**src/rtl/wb_regfile.sv**
```systemverilog
// ---------------------------------------------------------------------------
// wb_regfile
//   Pipeline register file with write-back mux, same-cycle write-through
//   bypass on both read ports, a non-bypassed debug read port and a
//   committed-write counter.
//
// Ports
//   Clk           in   rising-edge clock
//   Rst_n         in   asynchronous active-low reset (clears regs + counter)
//   WBRegWrite    in   write-back enable from MEM/WB
//   WBMemtoReg    in   1 = write memory data, 0 = write ALU result
//   WBMemData     in   load data from MEM/WB
//   WBALUResult   in   ALU result from MEM/WB
//   WBRegisterRd  in   destination register index
//   ReadReg1/2    in   ID-stage source indices (rs / rt)
//   ReadData1/2   out  source operands, bypassed from write-back
//   WBWriteData   out  selected write-back value (also feeds EX forwarding)
//   DbgAddr       in   debug read index
//   DbgData       out  committed register contents, no bypass
//   WriteCount    out  number of committed register writes (wraps)
// ---------------------------------------------------------------------------
module wb_regfile #(
  parameter int DATA_W = 32,
  parameter int ADDR_W = 5
) (
  input  logic              Clk,
  input  logic              Rst_n,
  input  logic              WBRegWrite,
  input  logic              WBMemtoReg,
  input  logic [DATA_W-1:0] WBMemData,
  input  logic [DATA_W-1:0] WBALUResult,
  input  logic [ADDR_W-1:0] WBRegisterRd,
  input  logic [ADDR_W-1:0] ReadReg1,
  input  logic [ADDR_W-1:0] ReadReg2,
  output logic [DATA_W-1:0] ReadData1,
  output logic [DATA_W-1:0] ReadData2,
  output logic [DATA_W-1:0] WBWriteData,
  input  logic [ADDR_W-1:0] DbgAddr,
  output logic [DATA_W-1:0] DbgData,
  output logic [31:0]       WriteCount
);

  localparam int NREG = 1 << ADDR_W;

  logic              w_wr_en;
  logic              w_bypass_en;
  logic [DATA_W-1:0] w_reg_val [NREG];
  logic [31:0]       r_write_count;

  // Write-back mux stays live during reset so the EX forwarding path is
  // never disturbed by the register file's reset state.
  assign WBWriteData = WBMemtoReg ? WBMemData : WBALUResult;

  // Index 0 is hard-wired zero, so a write to it is neither stored nor counted.
  assign w_wr_en = WBRegWrite && (WBRegisterRd != '0);

  // The bypass is gated by reset so all read ports show zero while Rst_n=0.
  assign w_bypass_en = w_wr_en && Rst_n;

  // One storage element per register; element 0 has no storage at all.
  genvar gi;
  generate
    for (gi = 0; gi < NREG; gi++) begin : g_reg
      if (gi == 0) begin : g_zero
        assign w_reg_val[gi] = '0;
      end else begin : g_store
        logic [DATA_W-1:0] r_data;

        always_ff @(posedge Clk or negedge Rst_n) begin
          if (!Rst_n) begin
            r_data <= '0;
          end else if (w_wr_en && (WBRegisterRd == ADDR_W'(gi))) begin
            r_data <= WBWriteData;
          end
        end

        assign w_reg_val[gi] = r_data;
      end
    end
  endgenerate

  // Read ports: index 0 reads zero, a matching in-flight write is forwarded,
  // otherwise the stored value is returned. Both ports use identical logic,
  // so rs == rt always yields the same value on both.
  assign ReadData1 = (ReadReg1 == '0) ? '0 :
                     (w_bypass_en && (ReadReg1 == WBRegisterRd)) ? WBWriteData :
                     w_reg_val[ReadReg1];

  assign ReadData2 = (ReadReg2 == '0) ? '0 :
                     (w_bypass_en && (ReadReg2 == WBRegisterRd)) ? WBWriteData :
                     w_reg_val[ReadReg2];

  // Debug port shows committed state only.
  assign DbgData = w_reg_val[DbgAddr];

  // Counter wraps naturally at 2**32.
  always_ff @(posedge Clk or negedge Rst_n) begin
    if (!Rst_n) begin
      r_write_count <= '0;
    end else if (w_wr_en) begin
      r_write_count <= r_write_count + 32'd1;
    end
  end

  assign WriteCount = r_write_count;

endmodule

```
**config.mk**
```make
export PLATFORM = asap7
export DESIGN_NAME = wb_regfile
export DESIGN_NICKNAME = d
export VERILOG_FILES = /design/src/rtl/wb_regfile.sv
export SDC_FILE = /design/constraint.sdc
export NUM_CORES = 2
export LEC_CHECK = 0
export ABC_AREA = 0
export BUFFER_PORTS_ARGS = -buffer_cell BUFx4_ASAP7_75t_R
export CORE_MARGIN = 1.5
export CORE_UTILIZATION = 55
export CORNER = TC
export DETAILED_ROUTE_END_ITERATION = 7
export PLACE_DENSITY_LB_ADDON = 0.12
export SLEW_MARGIN = 20
export SYNTH_ARGS = -nofsm -noshare
export SYNTH_HDL_FRONTEND = slang
export SYNTH_SLANG_ARGS = --single-unit
```
**constraint.sdc**
```tcl
# times in ps, capacitances in fF
create_clock -name Clk -period 400 [get_ports Clk]
set_input_delay 40 -clock Clk [delete_from_list [all_inputs] [get_ports Clk]]
set_output_delay 40 -clock Clk [all_outputs]
set_load 2 [all_outputs]
```
# Word level (Yosys, flattened, before mapping)
# Index checks and enable logic that the tools add are counted.
# word_totals
reg_bits	1024
out_inout_bits	160
inputBits	88
# op_classes
n_mux	14
reduce_logical	38
bitwise_logic	3
n_eq_ne	33
order_cmp	3
n_addsub	1
# ops
op	count
32-bit binary-select mux with 5-bit select	3
32-bit 2-to-1 mux	11
5-bit equality test (second input constant)	16
5-bit by 4-bit equality test with 1-bit output (second input constant)	8
1-bit logical AND	35
32-bit by 1-bit adder with 32-bit output (second input constant)	1
5-bit by 3-bit equality test with 1-bit output (second input constant)	4
6-bit >= comparator (second input constant)	3
5-bit NOT with 6-bit output	3
5-bit by 2-bit equality test with 1-bit output (second input constant)	2
5-bit equality test	2
5-bit logical NOT	2
5-bit by 1-bit equality test with 1-bit output (second input constant)	1
5-bit nonzero test	1

# Logic depth before layout (Yosys ltp)
# logic_depth
depth_word	6
depth_mapped	10

# Worst setup path after synthesis
# OpenSTA, ideal clock, no wires.
# synth_timing
path_type	register -> register
from	reg r_write_count[3] (netlist: WriteCount[3])
to	reg r_write_count[30] (netlist: WriteCount[30])
n_path_buf	1
setup_time_ps	26.4
arrival_time_ps	337.6
required_ps	373.6
slack_ps	36.0
path_stages_with_launch	8
cell_sequence	DFFASRHQNx1 -> OR4x1 -> OR4x1 -> OR5x1 -> BUFx3 -> OR4x1 -> OR5x1 -> XNOR2x1
# synth_between
elab_chain_cells	1
# synth_rtl
element	line_no	rtl
from (decl)	48	logic [31:0] r_write_count;
from (signal assigned)	101	r_write_count <= r_write_count + 32'd1;
32-bit by 1-bit adder with 32-bit output	101	
# No other way between the ends.
# A chain may end at the register's enable or synchronous reset.

# Worst setup path after layout
# layout_timing
from	in DbgAddr[1]
to	out DbgData[22]
# layout_between
elab_chain_cells	4
# layout_rtl
element	line_no	rtl
from (decl)	38	input logic [ADDR_W-1:0] DbgAddr,
5-bit NOT with 6-bit output (not written as such)	94	assign DbgData = w_reg_val[DbgAddr];
32-bit binary-select mux with 5-bit select	94	
32-bit 2-to-1 mux (not written as such) (2 in series)	94	
to (decl)	39	output logic [DATA_W-1:0] DbgData,
# No other way between the ends. The select of a mux whose other input is x is not followed.

==> flow_summary.ini <==
[status]
outcome = complete, but fails checks
failed_checks = negative setup slack

[synth]
synth_warnings = 1
ys_ff_latch = 1024
yosysSeqAreaShare = 0.344
synth_top_area_frac = 0.344
syn_area_mm2 = 0.00113
synth_top_cell_by_area = DFFASRHQNx1
synth.distinct_cells = 26
syn_area_per_cell_um2 = 0.123
syn_inst = 9221
synth.area.top_cells = DFFASRHQNx1 (34%), NAND2x1 (13%), OA21x2 (13%)

[routing]
firstDrtPassIters = 6
vias = 102970
drc_errors = 0
wl_per_cell_um = 3.93
dr.first_iter.drc_count = 3579
vias_per_cell = 9.54
finalWirelength_um = 42400
ant_nets = 0

[sta]
period_share = 1.07
worstMarginPinSlew_ps = 263
whs_ps = 18.3
setup_viol = 96
rsz0062_at_grt = yes
final-hold-violation-count = 0
fmaxAchievable_ghz = 2.33
clock_skew_ps = 10.8
fin_ws_ps = -30.0
drv_slew = 0
slew-limit-headroom = 0.178
period_minus_slack_ps = 430

[finish]
antenna_cells = 0
final_cells = 10793
final_util = 0.618
fillers = 11285
nets = 10414
final_common_cell = NAND2x1
final_layout_size_suffix_gt1_frac = 0.371
syn_to_final_growth_pct = 11.7
final_area_mm2 = 0.00126
layout_common_cells = NAND2x1 (1,689), OA21x2 (1,441), AO21x1 (1,180)

[grt]
track_usage = 0.209
grt_pass1_wl_um = 57800
grt_overflow = 0
grt_max_degree = 112
first_global_vias = 85155

[setup_path]
arrival_ps = 390
cpMaxStageDelayCell = BUFx3
cp-startpoint = DbgAddr[1]
start_kind = primary input
path_cells = BUFx12 > BUFx3 > INVx4 > BUFx10 > OA21x2 > AO221x1 > AND3x1 > AO21x1 > BUFx4f
reg2reg_depth = 6
r2r-start = WriteCount[2]$_DFFE_PN0P_
r2r-end = WriteCount[29]$_DFFE_PN0P_
r2r_slack_ps = 25
path_buf_inv = 5
path_class = primary input to output pin
path_delay_family = buffers and inverters
crit_fanout = 38
critical-path-max-stage-delay_ps = 46
cp.required_ps = 360
crit_path_end_kind = output pin

[floorplan]
fp-row-count = 167
io_pins = 248
dieWidth_um = 48.3
core_region_area_mm2 = 0.00204
die_h_um = 48.3
die_area_mm2 = 0.00234
start_util = 0.553

[cts]
root_buffer = BUFx16f
cts_buffer_depth = 3
cts_buffers = 60
clk_pin_slew_ps = 19
tritoncts = done
clock_latency_ps = 106
cts_sinks = 1024
htree_num_levels = 2

[run]
drv_cap = 0

[placed_design]
place_inst = 10477
numPortBuffers = 247
dpl.hpwl_um = 27400
placed_area_mm2 = 0.00121
gp_congestion = 0.645
preCtsSetupSlack_ps = -11.8

[min_path]
whs_endpoint = WriteCount[0]$_DFFE_PN0P_
min_path_type = primary input to flip-flop
hold-path-cell-count = 4
min_from = WBRegWrite

[power]
p_leak_nw = 953
ir_drop_mv = 6.08
power_density_mw_per_mm2 = 9640
per-layer routing:
layer | routed length, µm | track usage
M4 | 8880 | 0.101
M7 | 22 | 0.00102
M2 | 11200 | 0.441
M6 | 74 | 0.000791
M5 | 2150 | 0.0634
M3 | 20100 | 0.420
report_power, final:
| part | internal, W | total, W | switching [W] |
|---|---|---|---|
| Clock | 0.00170 | 0.00290 | 0.00120 |
| Sequential | 0.00368 | 0.00438 | 0.000693 |
| Combinational | 0.00267 | 0.00489 | 0.00222 |
area by class of cell:
type	instances	area, µm²	area share
flip-flops and latches	1024	388	0.307
repair buffers	1020	116	0.0917
well taps	418	12.2	0.00965
tie cells	1024	44.8	0.0355
clock inverters	22	2.03	0.00161
inverters	733	32.4	0.0257
multi-input cells	6463	637	0.505
clock buffers	89	30.2	0.0239
Yosys cell counts:
library cell / count
AND5x1: 2
OR2x2: 3
OR5x1: 72
AOI21x1: 32
AO32x1: 63
AND2x2: 152
OA33x2: 1
OA22x2: 31
NOR2x1: 202
XNOR2x2: 35
OA211x2: 1024
BUFx3: 5
NAND3x1: 1
INVx1: 733
AO221x1: 160
NAND2x1: 1690
AND3x1: 168
TIEHIx1: 1
XNOR2x1: 1
OR4x1: 106
OR3x1: 83
OAI21x1: 2
BUFx2: 995
DFFASRHQNx1: 1024
OA21x2: 1441
AO21x1: 1194
how the worst max path moves through the flow:
stage,end,slack (ps),cells after the start
5_1_grt,ReadData2[2],-39,7
4_1_cts,ReadData2[20],-45,7
3_3_place_gp,ReadData2[27],-9,9
2_1_floorplan,WriteCount[30]$_DFFE_PN0P_,36,7
3_5_place_dp,ReadData2[25],-12,9
6_report,DbgData[22],-30,9
kinds of logic after synthesis:
family                    Yosys count  synth area share
xor gates and xnor gates           36           0.00512
buffers and inverters            1733            0.0930
AOI/OAI and AO/OA                3948             0.363
other                               1         0.0000387
and+or+nand+nor                  2479             0.195
DFF                              1024             0.344
worst register-to-register path: stages (launching register included):
cell and delay [ps]:
DFFASRHQNx1 75, OR4x1 48, OR5x1 52, OR5x1 55, OR4x1 45, OR5x1 50, XNOR2x2 30
state kept, by name, summed over array words and instances (netlist names):
| signal | count |
|---|---|
| WriteCount | 32 |
| g.g_store.r_data | 992 |
metrics by stage:
stage	power (W)	TNS, ps
finish	0.0122	-1441
global route	0.0124	-2302
CTS	0.0120	-2293
detailed placement	0.00899	-93.2
global placement	0.00893	-78.0
floorplan	0.00816	0
timing repair:
| action | 4_1_cts | 5_1_grt |
|---|---|---|
| pin swaps | 309 | 136 |
| gates resized for setup | 178 | 8 |
| setup buffers | 161 | 37 |
| hold buffers | 3 | 0 |
| setup endpoints to repair | 96 | 96 |
| endpoints found under the hold margin | 250 | 0 |
No activity file was read; power rests on OpenSTA's default activity.
